==> config.mk <==
export PLATFORM = asap7
export DESIGN_NAME = bram_port_arbiter_flat
export DESIGN_NICKNAME = d
export VERILOG_FILES = /design/src/rtl/bram_port_arbiter_if.sv /design/src/rtl/bram_port_arbiter.sv /design/src/flat_wrapper.sv
export SDC_FILE = /design/constraint.sdc
export NUM_CORES = 1
export LEC_CHECK = 0
export BUFFER_PORTS_ARGS = -buffer_cell BUFx2_ASAP7_75t_R
export CAP_MARGIN = 20
export CORE_MARGIN = 1
export CORE_UTILIZATION = 45
export CORNER = WC
export DETAILED_ROUTE_END_ITERATION = 7
export PLACE_DENSITY_LB_ADDON = 0.2
export SLEW_MARGIN = 0
export SYNTH_ARGS = -nofsm -noshare
export SYNTH_HDL_FRONTEND = slang
export SYNTH_SLANG_ARGS = --single-unit
==> constraint.sdc <==
# times in ps, capacitances in fF
create_clock -name clock -period 470 [get_ports clock]
set_input_delay 23.5 -clock clock [delete_from_list [all_inputs] [get_ports clock]]
set_output_delay 23.5 -clock clock [all_outputs]
set_load 1 [all_outputs]
==> src/rtl/bram_port_arbiter_if.sv <==
// Bus bundle between the core (fetch + load/store requesters), the arbiter and bram_sdp.
// Handshake: req and its payload are held until gnt, and the transfer is accepted in the
// cycle where gnt is 1. A req dropped before gnt is never serviced. rvalid is a one-cycle
// strobe with no back-pressure, and rdata is zero whenever rvalid is low.
interface bram_port_arbiter_if #(
    parameter int ADDR_WIDTH = 7
);
    logic                  if_req;
    logic [31:0]           if_addr;
    logic                  if_gnt;
    logic                  if_rvalid;
    logic [31:0]           if_rdata;
    logic                  d_req;
    logic                  d_we;
    logic [31:0]           d_addr;
    logic [31:0]           d_wdata;
    logic [3:0]            d_be;
    logic                  d_gnt;
    logic                  d_rvalid;
    logic [31:0]           d_rdata;
    logic                  mem_read_enable;
    logic                  mem_write_enable;
    logic [ADDR_WIDTH-1:0] mem_addr_read;
    logic [ADDR_WIDTH-1:0] mem_addr_write;
    logic [31:0]           mem_data_in;
    logic [31:0]           mem_data_out;

    modport slave (
        input  if_req, if_addr, d_req, d_we, d_addr, d_wdata, d_be, mem_data_out,
        output if_gnt, if_rvalid, if_rdata, d_gnt, d_rvalid, d_rdata,
        output mem_read_enable, mem_write_enable, mem_addr_read, mem_addr_write, mem_data_in
    );

    modport master (
        output if_req, if_addr, d_req, d_we, d_addr, d_wdata, d_be, mem_data_out,
        input  if_gnt, if_rvalid, if_rdata, d_gnt, d_rvalid, d_rdata,
        input  mem_read_enable, mem_write_enable, mem_addr_read, mem_addr_write, mem_data_in
    );
endinterface

==> src/rtl/bram_port_arbiter.sv <==
// Serializes instruction-fetch and load/store accesses onto one simple-dual-port BRAM,
// turning partial stores into read-modify-write sequences.
module bram_port_arbiter #(
    parameter int ADDR_WIDTH = 7,
    parameter int DATA_WIDTH = 32
) (
    input  logic                clock,
    input  logic                reset,
    bram_port_arbiter_if.slave  bus,
    output logic [1:0]          dbg_state_o
);
    typedef enum logic [1:0] {
        IDLE      = 2'd0,
        RD_WAIT   = 2'd1,
        RMW_MERGE = 2'd2
    } state_t;

    state_t                  state_q;
    logic                    last_d_q;
    logic                    owner_q;
    logic [ADDR_WIDTH-1:0]   rmw_addr_q;
    logic [DATA_WIDTH-1:0]   rmw_wdata_q;
    logic [3:0]              rmw_be_q;

    logic [ADDR_WIDTH-1:0]   if_word;
    logic [ADDR_WIDTH-1:0]   d_word;
    logic                    idle_ok;
    logic                    if_win;
    logic                    if_gnt;
    logic                    d_gnt;
    logic                    d_full;
    logic                    d_part;
    logic                    in_rmw;
    logic                    in_rd;
    logic [DATA_WIDTH-1:0]   merged;
    logic                    unused_addr_bits;

    assign if_word = bus.if_addr[ADDR_WIDTH+1:2];
    assign d_word  = bus.d_addr[ADDR_WIDTH+1:2];
    assign unused_addr_bits = ^{bus.if_addr[31:ADDR_WIDTH+2], bus.if_addr[1:0],
                                bus.d_addr[31:ADDR_WIDTH+2], bus.d_addr[1:0]};

    // On conflict the requester that did not win last time goes first.
    assign if_win  = bus.if_req && (!bus.d_req || last_d_q);
    assign idle_ok = reset && (state_q == IDLE);
    assign if_gnt  = idle_ok && if_win;
    assign d_gnt   = idle_ok && bus.d_req && !if_win;
    assign d_full  = (bus.d_be == 4'b1111);
    assign d_part  = (bus.d_be != 4'b1111) && (bus.d_be != 4'b0000);
    assign in_rmw  = reset && (state_q == RMW_MERGE);
    assign in_rd   = reset && (state_q == RD_WAIT);

    always_comb begin
        merged = '0;
        for (int i = 0; i < 4; i++) begin
            merged[8*i +: 8] = rmw_be_q[i] ? rmw_wdata_q[8*i +: 8] : bus.mem_data_out[8*i +: 8];
        end
    end

    assign bus.if_gnt           = if_gnt;
    assign bus.d_gnt            = d_gnt;
    assign bus.mem_read_enable  = if_gnt || (d_gnt && (!bus.d_we || d_part));
    assign bus.mem_addr_read    = if_gnt ? if_word : d_word;
    assign bus.mem_write_enable = (d_gnt && bus.d_we && d_full) || in_rmw;
    assign bus.mem_addr_write   = in_rmw ? rmw_addr_q : d_word;
    assign bus.mem_data_in      = in_rmw ? merged : bus.d_wdata;

    // Read data comes straight from the BRAM output in the cycle after the read was issued.
    assign bus.if_rvalid = in_rd && !owner_q;
    assign bus.d_rvalid  = in_rd && owner_q;
    assign bus.if_rdata  = bus.if_rvalid ? bus.mem_data_out : '0;
    assign bus.d_rdata   = bus.d_rvalid ? bus.mem_data_out : '0;

    assign dbg_state_o = state_q;

    always_ff @(posedge clock or negedge reset) begin
        if (!reset) begin
            state_q     <= IDLE;
            last_d_q    <= 1'b0;
            owner_q     <= 1'b0;
            rmw_addr_q  <= '0;
            rmw_wdata_q <= '0;
            rmw_be_q    <= '0;
        end else begin
            case (state_q)
                IDLE: begin
                    if (if_gnt || d_gnt) begin
                        last_d_q <= d_gnt;
                    end
                    if (if_gnt) begin
                        owner_q <= 1'b0;
                        state_q <= RD_WAIT;
                    end else if (d_gnt && !bus.d_we) begin
                        owner_q <= 1'b1;
                        state_q <= RD_WAIT;
                    end else if (d_gnt && d_part) begin
                        rmw_addr_q  <= d_word;
                        rmw_wdata_q <= bus.d_wdata;
                        rmw_be_q    <= bus.d_be;
                        state_q     <= RMW_MERGE;
                    end
                end
                RD_WAIT:   state_q <= IDLE;
                RMW_MERGE: state_q <= IDLE;
                default:   state_q <= IDLE;
            endcase
        end
    end
endmodule
==> src/flat_wrapper.sv <==
// flat-port wrapper written by rule: the top's interface ports become plain ports
module bram_port_arbiter_flat 
#(
    parameter int ADDR_WIDTH = 7,
    parameter int DATA_WIDTH = 32
)
  (clock, reset, dbg_state_o, bus_if_req, bus_if_addr, bus_d_req, bus_d_we, bus_d_addr, bus_d_wdata, bus_d_be, bus_mem_data_out, bus_if_gnt, bus_if_rvalid, bus_if_rdata, bus_d_gnt, bus_d_rvalid, bus_d_rdata, bus_mem_read_enable, bus_mem_write_enable, bus_mem_addr_read, bus_mem_addr_write, bus_mem_data_in);
  bram_port_arbiter_if #(.ADDR_WIDTH(ADDR_WIDTH)) bus_i ();
  input  logic clock;
  input  logic reset;
  output logic [1:0] dbg_state_o;
  input wire logic [$bits(bus_i.if_req)-1:0] bus_if_req;
  input wire logic [$bits(bus_i.if_addr)-1:0] bus_if_addr;
  input wire logic [$bits(bus_i.d_req)-1:0] bus_d_req;
  input wire logic [$bits(bus_i.d_we)-1:0] bus_d_we;
  input wire logic [$bits(bus_i.d_addr)-1:0] bus_d_addr;
  input wire logic [$bits(bus_i.d_wdata)-1:0] bus_d_wdata;
  input wire logic [$bits(bus_i.d_be)-1:0] bus_d_be;
  input wire logic [$bits(bus_i.mem_data_out)-1:0] bus_mem_data_out;
  output wire logic [$bits(bus_i.if_gnt)-1:0] bus_if_gnt;
  output wire logic [$bits(bus_i.if_rvalid)-1:0] bus_if_rvalid;
  output wire logic [$bits(bus_i.if_rdata)-1:0] bus_if_rdata;
  output wire logic [$bits(bus_i.d_gnt)-1:0] bus_d_gnt;
  output wire logic [$bits(bus_i.d_rvalid)-1:0] bus_d_rvalid;
  output wire logic [$bits(bus_i.d_rdata)-1:0] bus_d_rdata;
  output wire logic [$bits(bus_i.mem_read_enable)-1:0] bus_mem_read_enable;
  output wire logic [$bits(bus_i.mem_write_enable)-1:0] bus_mem_write_enable;
  output wire logic [$bits(bus_i.mem_addr_read)-1:0] bus_mem_addr_read;
  output wire logic [$bits(bus_i.mem_addr_write)-1:0] bus_mem_addr_write;
  output wire logic [$bits(bus_i.mem_data_in)-1:0] bus_mem_data_in;
  assign bus_i.if_req = bus_if_req;
  assign bus_i.if_addr = bus_if_addr;
  assign bus_i.d_req = bus_d_req;
  assign bus_i.d_we = bus_d_we;
  assign bus_i.d_addr = bus_d_addr;
  assign bus_i.d_wdata = bus_d_wdata;
  assign bus_i.d_be = bus_d_be;
  assign bus_i.mem_data_out = bus_mem_data_out;
  assign bus_if_gnt = bus_i.if_gnt;
  assign bus_if_rvalid = bus_i.if_rvalid;
  assign bus_if_rdata = bus_i.if_rdata;
  assign bus_d_gnt = bus_i.d_gnt;
  assign bus_d_rvalid = bus_i.d_rvalid;
  assign bus_d_rdata = bus_i.d_rdata;
  assign bus_mem_read_enable = bus_i.mem_read_enable;
  assign bus_mem_write_enable = bus_i.mem_write_enable;
  assign bus_mem_addr_read = bus_i.mem_addr_read;
  assign bus_mem_addr_write = bus_i.mem_addr_write;
  assign bus_mem_data_in = bus_i.mem_data_in;
  bram_port_arbiter #(.ADDR_WIDTH(ADDR_WIDTH), .DATA_WIDTH(DATA_WIDTH)) u_core (.clock(clock), .reset(reset), .bus(bus_i), .dbg_state_o(dbg_state_o));
endmodule
==> run_results.csv, run 1 <==
group,metric,value,unit
timing,drv_slew,0,
die,ios,255,
timing,worst_pin_slew,268,ps
detailed_routing,dr.pass1.iters,4,
logic_synthesis,seq_area_frac_synth,0.344,
timing,rsz0062_at_grt,"true",
finish,nFillCells,656,
clocking,clkTransAtPathRegs,40,ps
setup_path,crit_path_end_kind,"output pin",
timing,tns,-1.85,ps
clocking,numCtsBuffers,5,
logic_synthesis,synth_top_cell_by_area,"DFFASRHQNx1",
pwr,peakVddDrop,2600,µV
logic_synthesis,ys_types,22,
logic_synthesis,synth_top_area_frac,0.344,
pwr,p_leak,977,nW
pwr,p_sw,0.000149,W
setup_path,cp.required,447,ps
setup_path,critPathKind,"reg2out",
logic_synthesis,syn_inst,432,
min_path,hp-class,"in2reg",
global_route,busiest_layer,"M2",
outcome,violations,"setup timing",
detailed_routing,routed_wl,1500,µm
timing,setup_ws,-1.37,ps
setup_path,crit_path_max_fanout,9,
finish,diodes,0,
pwr,pwr-share-seq,0.415,
setup_path,crit_family,"buffers and inverters",
timing,min_period,471,ps
global_route,grt_pass1_wl,2290,µm
logic_synthesis,synth_seq_cells,47,
finish,layout.nets,822,
global_route,grt_pass1_vias,4867,
detailed_routing,wl_m4,209,µm
finish,drive_gt1_frac,0.586,
global_route,grt_start_max_net_pins,40,
clocking,cts_root_buffer,"BUFx4",
global_route,grt_overflow,0,
pwr,power.share.switching,0.344,
placed_design,place.gp.congestion,0.555,
setup_path,cp-start-kind,"flop",
detailed_routing,route.detailed.drc,0,
logic_synthesis,syn_area,51.9,µm²
die,die_h,12.7,µm
clocking,cts_tree,"built",
setup_path,crit_chain,"BUFx3 > INVx3 > AND3x4 > BUFx6f > OA211x2 > AO21x1 > BUFx3",
timing,slew_headroom,0.161,
run,drv_cap,0,
detailed_routing,viasPerCell,6.73,
clocking,cts.sinks,47,
timing,worst_hold_slack,3.28,ps
die,coreArea,113,µm²
logic_synthesis,ys.warnings.count,1,
placed_design,dpl_worst_slack,31.9,ps
pwr,power_density,5930,nW/µm²
outcome,outcome,"complete, but fails checks",
timing,finalClockSkew,5.41,ps
global_route,grt_use_m3,0.215,
pwr,power,0.000431,W
setup_path,arrival,448,ps
clocking,htreeDepth,2,
die,die_x,12.7,µm
pwr,p_comb_frac,0.460,
finish,area_growth,40.3,%
global_route,grt_usage,0.107,
setup_path,cp_num_buf_inv,4,
setup_path,critPathSlowestCell,"DFFASRHQNx1",
setup_path,critical_path.most_common_cell,"BUFx3",
pwr,clkPwrFrac,0.125,
die,dieArea,162,µm²
global_route,use_m2,0.220,
detailed_routing,ant_nets,0,
setup_path,critPathMaxStageDelay,106,ps
detailed_routing,routed-wl-m3,714,µm
logic_synthesis,avgSynthCellArea,0.120,µm²
global_route,use_m4,0.0518,
detailed_routing,via_count,5145,
clocking,clockBufferDepth,2,
logic_synthesis,yosys-top-cells-area,"DFFASRHQNx1 34%, AND2x2 12%, OA21x2 8.5%",
pwr,p_int,0.000282,W
placed_design,io_buffers,204,
finish,final_util,0.646,
clocking,clk_latency,83,ps
timing,setup_viol,2,
die,initial_core_util,0.461,
detailed_routing,avgRoutedWirePerCell,1.97,µm
timing,period_share,1.00,
timing,fmax,2120,MHz
timing,finalHoldViolCount,0,
detailed_routing,drtIter0Drc,72,
detailed_routing,wl_m2,498,µm
placed_design,hpwl,1100,µm
die,rows,39,
-- metal layers --
layer / part of all wire / vias to the layer above
M4: 0.14 / 117
M7: 0 / -
M2: 0.33 / 2673
M5: 0.055 / 0
M1: - / 1933
M6: 0 / 0
M3: 0.47 / 422
-- final cells by class --
type | count | area, µm² | area share
timing repair buffer | 237 | 18.8 | 0.258
clock buffer | 8 | 0.860 | 0.0118
sequential | 47 | 17.8 | 0.245
tap | 78 | 2.27 | 0.0312
inverter | 51 | 2.29 | 0.0315
multi-input combinational | 296 | 28.7 | 0.394
tie | 47 | 2.06 | 0.0282
-- final timing paths --
| kind | cells after the start | end | from | slack [ps] |
|---|---|---|---|---|
| setup / recovery | 7 | bus_mem_data_in[30] | u_core.dbg_state_o[1] | -1 |
| hold / removal | 4 | u_core.owner_q | bus_d_we | 3 |
| setup reg to reg | 6 | u_core.rmw_wdata_q[29] | u_core.dbg_state_o[1] | 14 |
| hold reg to reg | 2 | u_core.rmw_addr_q[5] | u_core.rmw_addr_q[5] | 105 |
| max in group asynchronous | 3 | u_core.rmw_wdata_q[2] | reset | 350 |
| min in group asynchronous | 4 | u_core.dbg_state_o[1] | reset | 22 |
-- power groups by stage --
stage	Sequential, W	Clock [W]	Combinational (W)
5_1_grt	0.000181	0.0000567	0.000210
2_1_floorplan	0.000179	0	0.000147
3_5_place_dp	0.000182	0	0.000188
4_1_cts	0.000179	0.0000542	0.000192
6_report	0.000179	0.0000541	0.000199
3_3_place_gp	0.000181	0	0.000186
-- flip-flops by register name, indices dropped and copies added (netlist names) --
signal and flops:
u_core.owner_q 1, u_core.rmw_addr_q 7, u_core.dbg_state_o 2, u_core.last_d_q 1
u_core.rmw_wdata_q 32, u_core.rmw_be_q 4
-- worst register-to-register path: cells and delay by family (launching register included) --
kind,cells,stage delay [ps]
AND/OR/NAND/NOR,2,108
AO/OA/AOI/OAI,2,85
flip-flops,1,106
buffers and inverters,2,131
-- layout by cell type, fill, tap and decap left out, types with 2 or more instances in the layout --
master and n:
BUFx6f 6, INVx3 2, NAND2x1 33, BUFx2 188, BUFx12f 2, AO21x1 48
AND3x1 7, TIEHIx1 47, INVx1 49, OR4x1 43, OA21x2 43, NOR2x1 4
OA211x2 32, BUFx4 5, AND4x1 4, BUFx3 41, DFFASRHQNx1 47, AND2x2 72
-- cell usage after synthesis (all sizes together) --
| cell | count |
|---|---|
| DFFASRHQN | 47 |
| AO33 | 1 |
| OA21 | 43 |
| OR2 | 1 |
| BUF | 37 |
| OA211 | 32 |
| AND4 | 5 |
| TIEHI | 1 |
| AO21 | 49 |
| NAND2 | 34 |
| NOR3 | 1 |
| INV | 51 |
| OR4 | 43 |
| AND2 | 72 |
| OR3 | 1 |
| AND3 | 8 |
| NOR2 | 4 |
| AO22 | 1 |
| OAI21 | 1 |
-- metrics by stage --
stage               area (µm²)  instances
finish                    72.8        764
detailed placement        69.3        743
floorplan                 53.9        478
global route              72.8        764
global placement          69.3        743
CTS                       70.9        758
-- logic make-up (layout without fill, tap and decap cells) --
| logic type | count (synthesis) | count (layout) | synth area share |
|---|---|---|---|
| AO/OA/AOI/OAI | 127 | 127 | 0.247 |
| flip-flops | 47 | 47 | 0.344 |
| buffers and inverters | 88 | 296 | 0.106 |
| other | 1 | 47 | 0.000843 |
| AND/OR/NAND/NOR | 169 | 169 | 0.303 |
-- timing repair --
action / 4_1_cts / 5_1_grt
pin swaps: 0 / 2
resized for setup: 9 / 69
gates cloned: 0 / 4
setup buffers: 4 / 1
endpoints found under the setup margin: 75 / 112
hold buffers: 3 / 1
endpoints found under the hold margin: 8 / 1
Power figures use the tool's default switching activity.
==> inputs of run 2 (changes only) <==
CORE_UTILIZATION = 40   (was 45)
==> run 2 against run 1 <==
Net effect: largest power group unchanged; the run still ends with setup timing unresolved; total power rose by 0.22%; first-iteration DRC count increased by 120%; die area is 10% higher; cell count is 0.39% higher; largest cell class unchanged.
==> run_results.csv, run 2 (synthesized netlist as in run 1, its figures left out) <==
group,metric,value,unit
pwr,pwr-share-seq,0.414,
setup_path,r2r_end,"u_core.rmw_wdata_q[11]",
die,coreArea,126,µm²
timing,slew_headroom,0.278,
detailed_routing,route.detailed.drc,0,
min_path,holdPathStages,4,
global_route,grt_overflow,0,
detailed_routing,avgRoutedWirePerCell,2.01,µm
pwr,power.share.switching,0.350,
pwr,clkPwrFrac,0.125,
detailed_routing,routed_wl,1550,µm
pwr,p_comb_frac,0.461,
detailed_routing,dr.pass1.iters,3,
placed_design,place.gp.congestion,0.556,
die,die_x,13.4,µm
finish,layout.nets,821,
global_route,grt_start_max_net_pins,40,
min_path,worstHoldEndpoint,"u_core.owner_q",
finish,drive_gt1_frac,0.591,
clocking,clk_latency,86,ps
pwr,p_sw,0.000151,W
timing,rsz0062_at_grt,"true",
global_route,grt_pass1_wl,2310,µm
finish,final_common_cell,"BUFx2",
global_route,grt_pass1_vias,4773,
outcome,violations,"setup timing",
min_path,min_from,"bus_d_we",
die,ios,255,
die,die_h,13.4,µm
min_path,hp-class,"in2reg",
die,dieArea,179,µm²
timing,period_share,1.00,
timing,worst_pin_slew,231,ps
clocking,numCtsBuffers,5,
detailed_routing,viasPerCell,6.71,
die,rows,41,
clocking,cts_tree,"built",
setup_path,crit_path_max_fanout,14,
placed_design,io_buffers,204,
timing,fmax,2130,MHz
setup_path,r2r_start,"u_core.dbg_state_o[1]",
timing,setup_viol,1,
clocking,cts_root_buffer,"BUFx4",
timing,finalClockSkew,8.11,ps
finish,diodes,0,
finish,stdcell_area,73.4,µm²
setup_path,cp-start-kind,"flop",
setup_path,cp.required,447,ps
setup_path,crit_path_end_kind,"output pin",
clocking,cts.sinks,47,
timing,min_period,470,ps
die,initial_core_util,0.413,
placed_design,dpl_worst_slack,38.3,ps
timing,worst_hold_slack,3.99,ps
finish,area_growth,41.5,%
detailed_routing,drtIter0Drc,160,
timing,finalHoldViolCount,0,
outcome,outcome,"complete, but fails checks",
detailed_routing,ant_nets,0,
detailed_routing,via_count,5150,
setup_path,critPathKind,"reg2out",
setup_path,arrival,447,ps
setup_path,rr_worst_depth,7,
finish,top_regs,"u_core.rmw_wdata_q: 32 flops, u_core.rmw_addr_q: 7 flops, u_core.rmw_be_q: 4 flops",
finish,largest_register_ffs,32,
run,drv_cap,0,
placed_design,hpwl,1110,µm
pwr,p_int,0.000280,W
pwr,p_leak,995,nW
placed_design,place_area,69.3,µm²
clocking,clkTransAtPathRegs,42,ps
pwr,power,0.000432,W
pwr,peakVddDrop,1770,µV
clocking,htreeDepth,2,
pwr,power_density,5890,nW/µm²
timing,drv_slew,0,
finish,max_flop_register,"u_core.rmw_wdata_q",
timing,setup_ws,-0.372,ps
clocking,clockBufferDepth,2,
setup_path,reg2reg_slack,17,ps
finish,layout_common_cells,"182 x BUFx2, 72 x AND2x2, 48 x AO21x1",
global_route,grt_usage,0.0989,
[run 2: routing by layer]
metal | routed length (µm) | track usage
M2 | 572 | 0.218
M3 | 686 | 0.185
M4 | 206 | 0.0515
M5 | 79 | 0.0335
M6 | 0 | 0
M7 | 0 | 0
[run 2: power by group through the flow]
stage          registers (W)  clock network (W)  logic (W)
2_1_floorplan       0.000179                  0   0.000147
3_3_place_gp        0.000181                  0   0.000186
3_5_place_dp        0.000182                  0   0.000188
4_1_cts             0.000179          0.0000545   0.000192
5_1_grt             0.000182          0.0000571   0.000210
6_report            0.000179          0.0000540   0.000199
[run 2: layout make-up]
type	instances	area, µm²
fillers	737	52.2
multi-input cells	296	28.7
tie cells	47	2.06
clock inverters	2	0.190
well taps	82	2.39
inverters	51	2.29
flip-flops and latches	47	17.8
clock buffers	6	0.685
repair buffers	236	19.2
[run 2: critical path, cell delays in order (launching register included)]
cell and delay (ps):
DFFASRHQNx1 114, BUFx3 44, AND3x4 49, BUFx12f 34, OA211x2 54, AO21x1 35, BUFx3 29
[run 2: how the worst max path moves through the flow]
stage / start / to / slack [ps]
2_1_floorplan: u_core.dbg_state_o[1] / u_core.rmw_be_q[0] / 67
3_3_place_gp: u_core.dbg_state_o[1] / bus_mem_write_enable / 46
3_5_place_dp: u_core.dbg_state_o[1] / bus_mem_write_enable / 38
4_1_cts: u_core.dbg_state_o[0] / bus_if_rdata[24] / -3
5_1_grt: u_core.dbg_state_o[0] / bus_mem_data_in[30] / -9
6_report: u_core.dbg_state_o[0] / bus_mem_data_in[2] / -0.4
[run 2: repair_timing]
item | CTS | global route
resized for setup | 27 | 64
pin swaps | 0 | 2
setup endpoints to repair | 79 | 113
hold endpoints to repair | 13 | 1
setup buffers | 5 | 4
gates cloned | 1 | 2
hold buffers | 2 | 1
[run 2: per-stage QoR]
stage                     cells   util  TNS, ps
after global placement      744  0.552        0
final                       767  0.584   -0.372
after floorplan             478      -        0
after detailed placement    744  0.552        0
after CTS                   760  0.568    -70.3
after global routing        767  0.584     -423
==> inputs of run 3 (changes only) <==
==> constraint.sdc (replaced) <==
# times in ps, capacitances in fF
create_clock -name clock -period 470 [get_ports clock]
set_input_delay 47 -clock clock [delete_from_list [all_inputs] [get_ports clock]]
set_output_delay 47 -clock clock [all_outputs]
set_load 1 [all_outputs]
==> run 3 against run 2 <==
Net effect: the flow still finishes with violations (setup timing); critical path depth grew 1; sequential share of layout area shrank 1.0 points; flip-flop and latch count is the same; clock skew shrank 2.2 ps; die area is the same; global-route usage grew 0.81 points; maximum frequency shrank 3.2%; cell area grew 4.5%; register-to-register slack lost 27 ps; combinational power grew 8%; worst setup slack lost 16 ps; clock power grew 1%; critical path type unchanged; largest power group unchanged; highest routed layer unchanged.
==> run_results.csv, run 3 (synthesized netlist as in run 1, its figures left out) <==
group,metric,value,unit
outcome,outcome,"complete, but fails checks",
outcome,violations,"setup timing",
finish,stdcell_area,76.6,µm²
setup_path,crit_family,"buffers and inverters",
pwr,power,0.000447,W
timing,fmax,2060,MHz
clocking,cts_root_buffer,"BUFx4",
timing,worst_pin_slew,206,ps
setup_path,reg2reg_slack,-10,ps
timing,slew_headroom,0.357,
timing,finalClockSkew,5.89,ps
die,dieArea,179,µm²
finish,largest_register_ffs,32,
pwr,power_density,5840,nW/µm²
setup_path,critical_path.most_common_cell,"BUFx6f",
setup_path,critPathKind,"reg2out",
die,rows,41,
timing,period_share,1.03,
detailed_routing,drtIter0Drc,64,
clocking,clk_latency,83,ps
setup_path,arrival,439,ps
clocking,clockBufferDepth,2,
pwr,power.share.switching,0.349,
die,die_h,13.4,µm
clocking,htreeDepth,2,
run,drv_cap,0,
detailed_routing,ant_nets,0,
setup_path,crit_chain,"BUFx3 > INVx2 > AND4x2 > BUFx6f > BUFx6f > AND2x2 > BUFx2",
setup_path,rr_worst_depth,8,
pwr,pwr-share-seq,0.401,
setup_path,crit_path_end_kind,"output pin",
detailed_routing,dr.pass1.iters,4,
pwr,peakVddDrop,2120,µV
setup_path,path_depth,7,
detailed_routing,routed_wl,1690,µm
timing,tns,-1144,ps
clocking,numCtsBuffers,5,
timing,rsz0062_at_grt,"true",
finish,layout.nets,850,
placed_design,place_area,69.9,µm²
placed_design,place.gp.congestion,0.570,
finish,final_util,0.610,
detailed_routing,route.detailed.drc,0,
timing,finalHoldViolCount,0,
detailed_routing,avgRoutedWirePerCell,2.12,µm
pwr,p_comb_frac,0.477,
die,ios,255,
global_route,grt_pass1_wl,2470,µm
timing,worst_hold_slack,19.2,ps
setup_path,critPathMaxStageDelay,104,ps
pwr,p_leak,1100,nW
global_route,grt_usage,0.107,
die,initial_core_util,0.413,
finish,max_flop_register,"u_core.rmw_wdata_q",
setup_path,critPathSlowestCell,"DFFASRHQNx1",
placed_design,hpwl,1150,µm
timing,min_period,486,ps
pwr,p_int,0.000290,W
finish,final_common_cell,"BUFx2",
die,coreArea,126,µm²
detailed_routing,viasPerCell,6.75,
timing,setup_ws,-16.0,ps
setup_path,cp.required,423,ps
setup_path,crit_path_max_fanout,9,
placed_design,io_buffers,204,
finish,diodes,0,
timing,setup_viol,129,
min_path,hp-class,"in2async",
clocking,clkTransAtPathRegs,44,ps
clocking,cts_tree,"built",
clocking,cts.sinks,47,
finish,drive_gt1_frac,0.612,
global_route,grt_pass1_vias,4960,
pwr,clkPwrFrac,0.122,
global_route,grt_overflow,0,
finish,area_growth,47.8,%
setup_path,cp_num_buf_inv,5,
detailed_routing,via_count,5370,
global_route,grt_start_max_net_pins,44,
die,die_x,13.4,µm
setup_path,cp-start-kind,"flop",
timing,drv_slew,0,
pwr,p_sw,0.000156,W
finish,top_regs,"u_core.rmw_wdata_q: 32 flops, u_core.rmw_addr_q: 7 flops, u_core.rmw_be_q: 4 flops",
finish,layout_common_cells,"183 x BUFx2, 72 x AND2x2, 55 x BUFx3",
## run 3: worst register-to-register path, stage delays in order, from the launching register on
cell and delay, ps:
DFFASRHQNx1 98, BUFx3 39, BUFx3 28, AND4x2 57, AO22x2 51, BUFx12f 31, BUFx2 65, OR4x1 51
OA21x2 32
## run 3: power groups by stage
| stage | registers [W] | clock network, W | logic, W |
|---|---|---|---|
| 3_3_place_gp | 0.000181 | 0 | 0.000190 |
| 3_5_place_dp | 0.000182 | 0 | 0.000193 |
| 2_1_floorplan | 0.000179 | 0 | 0.000147 |
| 4_1_cts | 0.000179 | 0.0000554 | 0.000209 |
| 6_report | 0.000179 | 0.0000546 | 0.000214 |
| 5_1_grt | 0.000181 | 0.0000583 | 0.000224 |
## run 3: area by class of cell
cell class / instances / area, µm²
inverter: 51 / 2.32
fill: 744 / 48.9
tap: 82 / 2.39
timing repair buffer: 264 / 22.2
tie: 47 / 2.06
sequential: 47 / 17.8
clock inverter: 2 / 0.175
multi-input combinational: 297 / 28.9
clock buffer: 6 / 0.714
## run 3: routing by layer
layer  part of all wire  routed length [µm]  global-route usage
M7                    0                   0                   0
M6                    0                   0                   0
M5                0.049                  83              0.0366
M4                 0.14                 236              0.0528
M3                 0.45                 757               0.202
M2                 0.36                 610               0.237
## run 3: metrics by stage
step	setup slack [ps]	std cells
2_1_floorplan	67.2	478
3_3_place_gp	35.9	751
3_5_place_dp	30.6	751
4_1_cts	-12.9	787
5_1_grt	-31.2	796
6_report	-16.0	796
## run 3: timing repair
item                                    in CTS  in global routing
pin swaps                                   11                  3
endpoints found under the setup margin     112                157
hold buffers                                 2                  0
setup buffers                               17                  2
gates resized for setup                     97                 29
hold endpoints to repair                     4                  0
cloned                                       9                  7
## run 3: worst paths after layout
kind                                  startpoint               endpoint
hold / removal                             reset   u_core.rmw_addr_q[0]
setup / recovery           u_core.dbg_state_o[0]       bus_if_rdata[17]
setup reg to reg           u_core.dbg_state_o[0]  u_core.rmw_wdata_q[2]
max in group asynchronous                  reset  u_core.rmw_wdata_q[1]
min in group clock                      bus_d_we         u_core.owner_q
hold reg to reg             u_core.rmw_addr_q[5]   u_core.rmw_addr_q[5]
